===== src/rtl/decoder_3_8_stream.sv =====
// Streaming 3-to-8 decoder: 3-bit codes buffered in a FIFO, emitted as one-hot words.
// Latency: code pushed at edge N into an empty FIFO is on dout after edge N+1.
// Backpressure: in_ready = FIFO not full; output word holds while out_ready=0.

module decoder_3_8_stream_fifo #(
    parameter int W     = 3,
    parameter int DEPTH = 4
) (
    input  logic                       clk,
    input  logic                       rst_n,
    input  logic                       i_push_vld,
    input  logic [W-1:0]               i_push_dat,
    input  logic                       i_pop,
    output logic [W-1:0]               o_head_dat,
    output logic                       o_full,
    output logic                       o_empty,
    output logic [$clog2(DEPTH):0]     o_level
);
    localparam int AW = $clog2(DEPTH);
    localparam logic [AW:0]   LVL_ONE  = (AW+1)'(1);
    localparam logic [AW:0]   LVL_FULL = (AW+1)'(DEPTH);
    localparam logic [AW-1:0] PTR_ONE  = AW'(1);

    logic [W-1:0]  r_mem [DEPTH];
    logic [AW-1:0] r_wr_ptr;
    logic [AW-1:0] r_rd_ptr;
    logic [AW:0]   r_level;
    logic          w_push;
    logic          w_pop;

    // A full FIFO refuses pushes even when a pop frees an entry on the same edge.
    assign w_push     = i_push_vld && !o_full;
    assign w_pop      = i_pop && !o_empty;
    assign o_full     = (r_level == LVL_FULL);
    assign o_empty    = (r_level == '0);
    assign o_level    = r_level;
    assign o_head_dat = r_mem[r_rd_ptr];

    // Storage array; contents are don't-care while unoccupied, so no reset.
    always_ff @(posedge clk) begin
        if (w_push) begin
            r_mem[r_wr_ptr] <= i_push_dat;
        end
    end

    // Pointers wrap naturally at the power-of-two depth; level tracks occupancy.
    always_ff @(posedge clk or negedge rst_n) begin
        if (!rst_n) begin
            r_wr_ptr <= '0;
            r_rd_ptr <= '0;
            r_level  <= '0;
        end else begin
            if (w_push) r_wr_ptr <= r_wr_ptr + PTR_ONE;
            if (w_pop)  r_rd_ptr <= r_rd_ptr + PTR_ONE;
            case ({w_push, w_pop})
                2'b10:   r_level <= r_level + LVL_ONE;
                2'b01:   r_level <= r_level - LVL_ONE;
                default: r_level <= r_level;
            endcase
        end
    end
endmodule

// Top level: FIFO of codes feeding a registered one-hot output stage with a counter.
// Latency: one edge from FIFO head to dout; one word per cycle with out_ready high.
// Backpressure: output stage holds its word while out_ready=0; en=0 blocks new loads only.
module decoder_3_8_stream #(
    parameter int DEPTH = 4,
    parameter int CNT_W = 16
) (
    input  logic                       clk,
    input  logic                       rst_n,
    input  logic                       en,
    input  logic                       in_valid,
    output logic                       in_ready,
    input  logic [2:0]                 din,
    output logic                       out_valid,
    input  logic                       out_ready,
    output logic [7:0]                 dout,
    output logic [$clog2(DEPTH):0]     level,
    output logic [CNT_W-1:0]           count
);
    localparam logic [CNT_W-1:0] CNT_MAX = '1;
    localparam logic [CNT_W-1:0] CNT_ONE = CNT_W'(1);

    logic [2:0]       w_head_dat;
    logic             w_full;
    logic             w_empty;
    logic             w_load;
    logic             w_deliver;
    logic             r_out_valid;
    logic [7:0]       r_dout;
    logic [CNT_W-1:0] r_count;

    // Load when enabled, a code is waiting, and the output slot is empty or draining.
    assign w_load    = en && !w_empty && (!r_out_valid || out_ready);
    assign w_deliver = r_out_valid && out_ready;

    assign in_ready  = !w_full;
    assign out_valid = r_out_valid;
    assign dout      = r_dout;
    assign count     = r_count;

    decoder_3_8_stream_fifo #(
        .W     (3),
        .DEPTH (DEPTH)
    ) u_fifo (
        .clk        (clk),
        .rst_n      (rst_n),
        .i_push_vld (in_valid),
        .i_push_dat (din),
        .i_pop      (w_load),
        .o_head_dat (w_head_dat),
        .o_full     (w_full),
        .o_empty    (w_empty),
        .o_level    (level)
    );

    // Output register: load a fresh one-hot word, clear on drain, otherwise hold.
    always_ff @(posedge clk or negedge rst_n) begin
        if (!rst_n) begin
            r_out_valid <= 1'b0;
            r_dout      <= 8'h00;
        end else if (w_load) begin
            r_out_valid <= 1'b1;
            r_dout      <= 8'h01 << w_head_dat;
        end else if (w_deliver) begin
            r_out_valid <= 1'b0;
            r_dout      <= 8'h00;
        end
    end

    // Delivered-word counter, saturating at all-ones.
    always_ff @(posedge clk or negedge rst_n) begin
        if (!rst_n) begin
            r_count <= '0;
        end else if (w_deliver && (r_count != CNT_MAX)) begin
            r_count <= r_count + CNT_ONE;
        end
    end
endmodule


===== config.mk =====
export PLATFORM = ihp-sg13g2
export DESIGN_NAME = decoder_3_8_stream
export DESIGN_NICKNAME = d
export VERILOG_FILES = /design/src/rtl/decoder_3_8_stream.sv
export SDC_FILE = /design/constraint.sdc
export NUM_CORES = 1
export LEC_CHECK = 0
export BUFFER_PORTS_ARGS = -buffer_cell sg13g2_buf_2
export CORE_MARGIN = 18
export CORE_UTILIZATION = 25
export DETAILED_ROUTE_END_ITERATION = 6
export SLEW_MARGIN = 15
export SYNTH_ARGS = -nofsm -noshare
export SYNTH_HDL_FRONTEND = slang
export SYNTH_SLANG_ARGS = --single-unit

===== constraint.sdc =====
create_clock -name clk -period 2.7 [get_ports clk]
set_clock_uncertainty 0.15 [all_clocks]
set_input_delay 0.405 -clock clk [delete_from_list [all_inputs] [get_ports clk]]
set_output_delay 0.405 -clock clk [all_outputs]
set_load 0.01 [all_outputs]

Word-level counts from Yosys, hierarchy flattened
Memory sizes are Yosys's and may differ from the RTL's.
Cells that the tools add are included.
Widths: inputs -> output; s select.
{"block": "word_totals", "reg_bits": 32, "in_bits": 8, "ram_bits": 12, "mem_count": 1}
{"block": "op_classes", "muxes": 7, "reduce_logical": 13, "n_shift": 1, "add_sub_neg": 5, "n_eq_ne": 4}
{"name": "u_fifo.r_mem", "depth": 4, "width": 3, "read_ports": 1, "rd_clocked_by_memory_dff": 0, "write_ports": 1, "line": "24", "source": "logic [W-1:0] r_mem [DEPTH];"}
{"op": "$add 16x1->16 const B", "count": 1}
{"op": "$mux 8", "count": 2}
{"op": "$ne 16x16->1 const B", "count": 1}
{"op": "$shl 1x3->8 const A", "count": 1}
{"op": "$logic_and 1x1->1", "count": 6}
{"op": "$pmux 3 s2", "count": 1}
{"op": "$add 2x1->2 const B", "count": 2}
{"op": "$mux 1", "count": 4}
{"op": "$reduce_bool 2->1", "count": 2}
{"op": "$add 3x1->3 const B", "count": 1}
{"op": "$eq 3x3->1 const B", "count": 1}
{"op": "$logic_not 1->1", "count": 3}
{"op": "$logic_not 3->1", "count": 1}
{"op": "$sub 3x1->3 const B", "count": 1}
{"op": "$eq 2x1->1 const B", "count": 1}
{"op": "$eq 2x2->1 const B", "count": 1}
{"op": "$logic_or 1x1->1", "count": 1}

Longest topological paths before layout
Gate-level depths: netlist of the first run.
{"block": "depth", "depth_word": 7, "ltp_mapped": 5}

By module
From an unflattened synthesis of the first run, not the netlist that was laid out.
{"block": "hier_totals", "hier_cells": 195, "area_unflattened_um2": 3839.3}
{"module": "decoder_3_8_stream", "cells_each": 118, "seq_area_each_um2": 1224.7, "n_inst": 1, "area_per_inst_um2": 2099.3}
{"module": "decoder_3_8_stream_fifo", "cells_each": 77, "seq_area_each_um2": 930.8, "n_inst": 1, "area_per_inst_um2": 1740.0}

Least setup slack after synthesis of the first run
Ideal clock, no wire load.
{"block": "synth_path", "path_kind": "input port to flip-flop", "startpoint": "input port out_ready", "endpoint": "register r_count[14] (netlist: count[14])", "required_ps": 2431, "t_arrival_ps": 1164, "setup_ps": 119, "path_buffers": 0, "cell_stages": 4, "setup_slack_ps": 1267, "path_cell_list": "nand4_1 > nor4_2 > nand3_1 > mux2_1"}
{"block": "synth_between", "elab_chain_len": 2}
{"item": "start, declared", "line": "78", "source": "input logic out_ready,"}
{"item": "$logic_and 1x1->1", "line": "97", "source": "assign w_deliver = r_out_valid && out_ready;"}
{"item": "$logic_and 1x1->1", "line": "137", "source": "end else if (w_deliver && (r_count != CNT_MAX)) begin"}
{"item": "end signal, assigned", "line": "138", "source": "r_count <= r_count + CNT_ONE;"}
{"item": "end, declared", "line": "93", "source": "logic [CNT_W-1:0] r_count;"}
No other way between the ends.
A chain may end at the register's enable or synchronous reset.

Worst setup path in the final report of the first run
{"block": "layout_path", "startpoint": "register u_fifo.r_level[0] (netlist: u_fifo.o_level[0])", "endpoint": "output port in_ready"}
{"block": "layout_between", "elab_chain_len": 2}
{"item": "start, declared", "line": "27", "source": "logic [AW:0] r_level;"}
{"item": "start signal, assigned", "line": "56", "source": "2'b10: r_level <= r_level + LVL_ONE;"}
{"item": "start signal, assigned", "line": "57", "source": "2'b01: r_level <= r_level - LVL_ONE;"}
{"item": "start signal, assigned", "line": "58", "source": "default: r_level <= r_level;"}
{"item": "$eq 3x3->1", "line": "34", "source": "assign o_full = (r_level == LVL_FULL);"}
{"item": "$logic_not 1->1", "line": "99", "source": "assign in_ready = !w_full;"}
{"item": "end, declared", "line": "75", "source": "output logic in_ready,"}
No other way between the ends.

==> results of run 1 <==
per-stage QoR:
step / cell area [um2] / hold WS [ns]
detailed placement: 4190 / 0.144
global route: 4340 / 0.184
global placement: 4190 / 0.147
floorplan: 3830 / 0.148
CTS: 4340 / 0.156
finish: 4340 / 0.155
registers in the layout, summed over array words and instances, names as in the netlist:
signal           flops
count               16
u_fifo.r_mem        12
dout                 8
u_fifo.o_level       3
u_fifo.r_rd_ptr      2
u_fifo.r_wr_ptr      2
out_valid            1
routing by layer:
metal	routed length [um]	up-vias	global-route usage
Metal5	12	-	0
Metal4	27	2	0
Metal3	2990	10	0.0568
Metal2	3470	685	0.0978
Metal1	-	816	-
final timing paths:
path | slack, ns | end | start
max | 1.26 | in_ready | u_fifo.o_level[0]
min | 0.16 | u_fifo.o_level[0] | u_fifo.o_level[0]
max reg2reg | 1.28 | u_fifo.r_mem[2][2] | u_fifo.o_level[0]
min reg2reg | 0.16 | u_fifo.o_level[0] | u_fifo.o_level[0]
max in group asynchronous | 1.63 | dout[5] | rst_n
min in group asynchronous | 0.22 | count[5] | rst_n
kinds of logic (layout without fill, tap and decap cells):
logic type                after synthesis  in the layout
and+or+nand+nor                        70             70
DFF                                    44             44
AOI/OAI and AO/OA                      30             30
muxes                                  20             20
buffers and inverters                  10             64
xor gates and xnor gates                9              9
other                                   1             12
layout make-up:
type	count	area, um2
fill	990	10400
sequential	44	2160
multi-input combinational	129	1530
timing repair buffer	43	377
clock buffer	9	131
tie	12	87.1
inverter	8	43.5
clock inverter	4	21.8
power groups by stage:
stage	combinational, mW	clock [mW]	sequential, mW
after global routing	0.640	0.315	1.39
after floorplan	0.372	0	1.36
after detailed placement	0.582	0	1.38
after CTS	0.584	0.286	1.36
after global placement	0.566	0	1.37
final	0.570	0.276	1.36
cell usage in the layout (no fill, tap or decap), types with 6 or more instances in the layout:
cell type and n:
nand2_1 9, nand3_1 7, buf_4 9, inv_1 12, buf_2 36, buf_1 7
nand4_1 6, nor2_1 18, dfrbpq_1 44, tiehi 12, mux2_1 17, a21oi_1 14
a21o_1 10, xnor2_1 7
worst reg2reg max path: stages (launching register included):
cell      delay, ns
dfrbpq_1       0.22
buf_1          0.16
nor2_1         0.10
a21oi_1        0.21
nand3b_1       0.27
mux2_1         0.19
==> results.txt, run 1 <==
Status: complete, no violations
Die X-Extent: 158 um
Power Internal: 1.66 mW
Power density over cell area: 508 mW/mm2
Gr usage total: 0.0374
Main combinational cell family by area after synthesis: simple AND/OR/NAND/NOR gates
Switching power of the nets: 0.542 mW
Final setup margin: 1.26 ns
Deepest clock path buffer count: 2
VDD IR-drop max: 10500 uV
Post-Synthesis Cells: 184
Combinational power share: 0.258
RD Place Congestion: 0.481
Slew Viols, Final: 0
Antenna violations before repair: 0
Compound-Gate Fraction of Synth Area: 0.0837
Post-synth top area share: 0.575
Dpl cells: 236
1st-iter DRT viols: 68
Worst r2r path cells: 5
Post-synthesis xor/xnor area fraction: 0.0348
WHS Path Cells: 1
CTS Buf Count: 9
Std-Cell Rows: 32
Global-route wire length before repair: 10600 um
Die area: 0.0251 mm2
CP top delay family: buffers and inverters
Max-fanout violation count: 0
Drt first pass iters: 4
Core area: 0.0147 mm2
Root buffer cell: buf_4
MaxCap Viol Count: 0
# clock sinks: 44
Worst hold path class: register to register
WL final: 6500 um
Sequential fraction of the synthesis area: 0.575
Sequential power share: 0.617
LEAKAGE: 668 nW
Antenna diodes: 0
CP max stage cell: dfrbpq_1
DRC Markers: 0
H-Tree Level Count: 3
Final setup TNS: 0 ns
Sw Share: 0.246
Top-count cell post-synth: dfrbpq_1
Mapped Area: 0.00375 mm2
Stages on worst setup path: 4
Post-route ant nets: 0
Number of vias per cell: 6.08
Critical Path AT: 0.89 ns
Fin crit period: 1.44 ns
Vias in the first global route: 1575
Worst path bufs/invs: 2
Final Non-Filler Cells: 249
GR Overflow Total: 0
Routed vias: 1513
Startpoint Class: register
Largest net degree at the start of global routing: 9
Hold_buf cts: 0
# setup viols final: 0
Crit path max fanout: 8
Synth area leader: dfrbpq_1
Worst Setup Path Type: register to output pin
Skew-Pair Late Insertion Delay: 0.24 ns
Ys flop type: dfrbpq_1
Dpl hpwl: 5080 um
Synth area leaders: dfrbpq_1 (57%), mux2_1 (8.2%), nor2_1 (3.5%), a21o_1 (3.4%), a21oi_1 (3.4%)
Mux cell area share after synthesis: 0.113
Max Freq: 0.694 GHz
Yosys warns: 1
Final Power: 2.21 mW
Post-CTS setup buffer count: 0
CTS tree: built
Crit. End Element: output pin
Part of the cycle the worst path needs: 0.534
I/O pin count: 37
Share of cells above drive strength 1: 0.189
Library cells used by synthesis: 30
Area grow syn2layout: 15.8%
Port bufs: 36
Critical Path Max Stage Delay: 0.21 ns
TAP cells: 0
Required time of the critical path: 2.14 ns
Simple-Gate Fraction of Synth Area: 0.176
RSZ-0062 raised after global routing: false
Final Hold Fails: 0
Most frequent cells after synthesis: dfrbpq_1 (44), nor2_1 (18), mux2_1 (17)
Pre-CTS WS: 1.08 ns
Relative slew slack: 0.866
Clock power frac: 0.125
Avg Cell Area, Syn: 20.4 um2
Core Util, Final: 0.295
Clock transition at the registers of the reported paths: 0.05 ns
Nets: 255
Worst-Margin Slew: 0.336 ns
Starting Density: 0.254
WL/cell: 26.1 um
#FFs+latches synth: 44
Die Y: 158 um
Cell Chain, Critical Path: buf_1, nor2_1, nand2_1, buf_2
Post-CTS sizing: 0
(Power assumes the default switching activity.)
==> run 2, diff against run 1 <==
clock period = 1.4 ns   (was 2.7 ns; I/O delays follow)
==> run 2 against run 1 <==
- count of clock-buffer cells in the layout stayed put
- die area stayed put
- largest power group unchanged
- clock power is 91% higher
- global-route usage is 0.093 points lower
- power is 93% higher
- sequential share of layout area is 0.69 points lower
- cell area is 1.4% higher
==> results.txt, run 2 (synthesized netlist as in run 1, its figures left out) <==
Status: complete, no violations
VDD IR-drop max: 5300 uV (-49%)
CTS tree: built
GR Util Metal3: 0.0598 (+0.00299)
Skew-Pair Late Insertion Delay: 0.23 ns (about the same)
WL/cell: 25.7 um (-1.5%)
Worst hold path class: input pin to register
WL final: 6610 um (+1.7%)
Final Hold Fails: 0 (unchanged)
Required time of the critical path: 1.36 ns (-0.78 ns)
Area grow syn2layout: 17.5%
Part of the cycle the worst path needs: 0.920
Clock transition at the registers of the reported paths: 0.05 ns (about the same)
CTS Buf Count: 9 (unchanged)
Most frequent cells in the layout: dfrbpq_1 (44), buf_2 (36), nor2_1 (17), mux2_1 (17), buf_1 (15)
Die area: 0.0251 mm2 (unchanged)
GR Overflow Total: 0 (unchanged)
Worst-Margin Slew: 0.260 ns (-0.0761 ns)
Number of vias per cell: 5.92 (-2.5%)
# setup viols final: 0 (unchanged)
Share of cells above drive strength 1: 0.187 (-0.00198)
# clock sinks: 44 (unchanged)
Fin area: 0.00441 mm2 (+1.4%)
Gr usage total: 0.0365 (-0.000932)
Routed vias: 1522 (+0.59%)
Max Freq: 0.777 GHz
Fillers: 980 (-1.0%)
TAP cells: 0 (unchanged)
Die Y: 158 um (unchanged)
Slew Viols, Final: 0 (unchanged)
Deepest clock path buffer count: 2 (unchanged)
Metal4 track demand over resource: 0 (unchanged)
Commonest non-fill, non-tap cell in the layout: dfrbpq_1
Drt first pass iters: 4 (unchanged)
Largest net degree at the start of global routing: 9 (unchanged)
Final Power: 4.27 mW (+93%)
1st-iter DRT viols: 95 (+40%)
Power density over cell area: 969 mW/mm2 (+91%)
Nets: 263 (+3.1%)
RD Place Congestion: 0.478 (-0.73%)
Vias in the first global route: 1578 (+0.19%)
Max-fanout violation count: 0 (unchanged)
LEAKAGE: 665 nW (-0.39%)
Dpl hpwl: 5210 um (+2.5%)
Root buffer cell: buf_4
I/O pin count: 37 (unchanged)
GRT Metal2 Usage: 0.0896 (-0.00826)
DRC Markers: 0 (unchanged)
Final setup TNS: 0 ns (unchanged)
Global-route wire length before repair: 10400 um (-2.2%)
Crit path max fanout: 6 (-2)
Std-Cell Rows: 32 (unchanged)
Flip-flop count of the largest register after layout: 16 (unchanged)
Crit. End Element: register
Post-route ant nets: 0 (unchanged)
Worst Setup Path Type: register to register
RSZ-0062 raised after global routing: false
Critical Path AT: 1.25 ns (+0.36 ns)
Placed inst area: 0.00425 mm2 (+1.4%)
Die X-Extent: 158 um (unchanged)
Post-CTS setup buffer count: 0 (unchanged)
Gr busiest metal: Metal2
Antenna diodes: 0 (unchanged)
Relative slew slack: 0.896 (+0.0304)
Startpoint Class: register
Port bufs: 36 (unchanged)
Starting Density: 0.254 (unchanged)
MaxCap Viol Count: 0 (unchanged)
Core area: 0.0147 mm2 (unchanged)
Antenna violations before repair: 0 (unchanged)
Fin crit period: 1.29 ns
Final Non-Filler Cells: 257 (+3.2%)
Dpl cells: 244 (+3.4%)
H-Tree Level Count: 3 (unchanged)
Hold Slack: 0.0493 ns (-0.106 ns)
## run 2: cell count changes in the layout (fill, tap and decap cells not counted), sizes merged
cell  change
buf       +8
## run 2: final cells by class
class / instances / area (um2) / share of cell area
clock buffers: 9 / 131 / 0.0297
flip-flops and latches: 44 / 2160 / 0.489
multi-input cells: 129 / 1530 / 0.348
inverters: 8 / 43.5 / 0.00988
tie cells: 12 / 87.1 / 0.0198
repair buffers: 51 / 435 / 0.0988
clock inverters: 4 / 21.8 / 0.00494
## run 2: path summary, 6_finish.rpt
kind / from / to / slack [ns] / cells past startpoint
worst max-delay path: out_valid / count[10] / 0.11 / 5
worst min-delay path: din[2] / u_fifo.r_mem[1][2] / 0.05 / 2
worst max register to register: out_valid / count[10] / 0.11 / 5
worst min register to register: dout[1] / dout[1] / 0.16 / 1
max in group asynchronous: rst_n / u_fifo.r_rd_ptr[0] / 0.73 / 2
min in group asynchronous: rst_n / count[4] / 0.07 / 1
## run 2: power by group
part           internal (mW)  switching [mW]
logic                  0.620           0.505
registers               2.36           0.253
clock network          0.245           0.283
## run 2: timing repair
item / 4_1_cts / 5_1_grt
hold buffers: 0 / 0
resized for setup: 0 / 1
endpoints found under the setup margin: 0 / 4
## run 2: worst max-delay path, cell delays in order (launching register included)
cell and delay [ns]:
dfrbpq_1 0.25, nand4_1 0.19, buf_1 0.14, nor3_2 0.17, nand3_1 0.12, mux2_1 0.14
## run 2: layer usage
| metal | routed length [um] | share of wire |
|---|---|---|
| Metal5 | 0 | 0 |
| Metal4 | 34 | 0.0051 |
| Metal3 | 2960 | 0.45 |
| Metal2 | 3620 | 0.55 |
## run 2: metrics by stage
step / setup WS [ns] / utilization
after global placement: 0.138 / 0.288
after CTS: 0.119 / 0.298
after detailed placement: 0.117 / 0.288
after global routing: 0.0169 / 0.299
final: 0.113 / 0.299
after floorplan: 0.115 / -
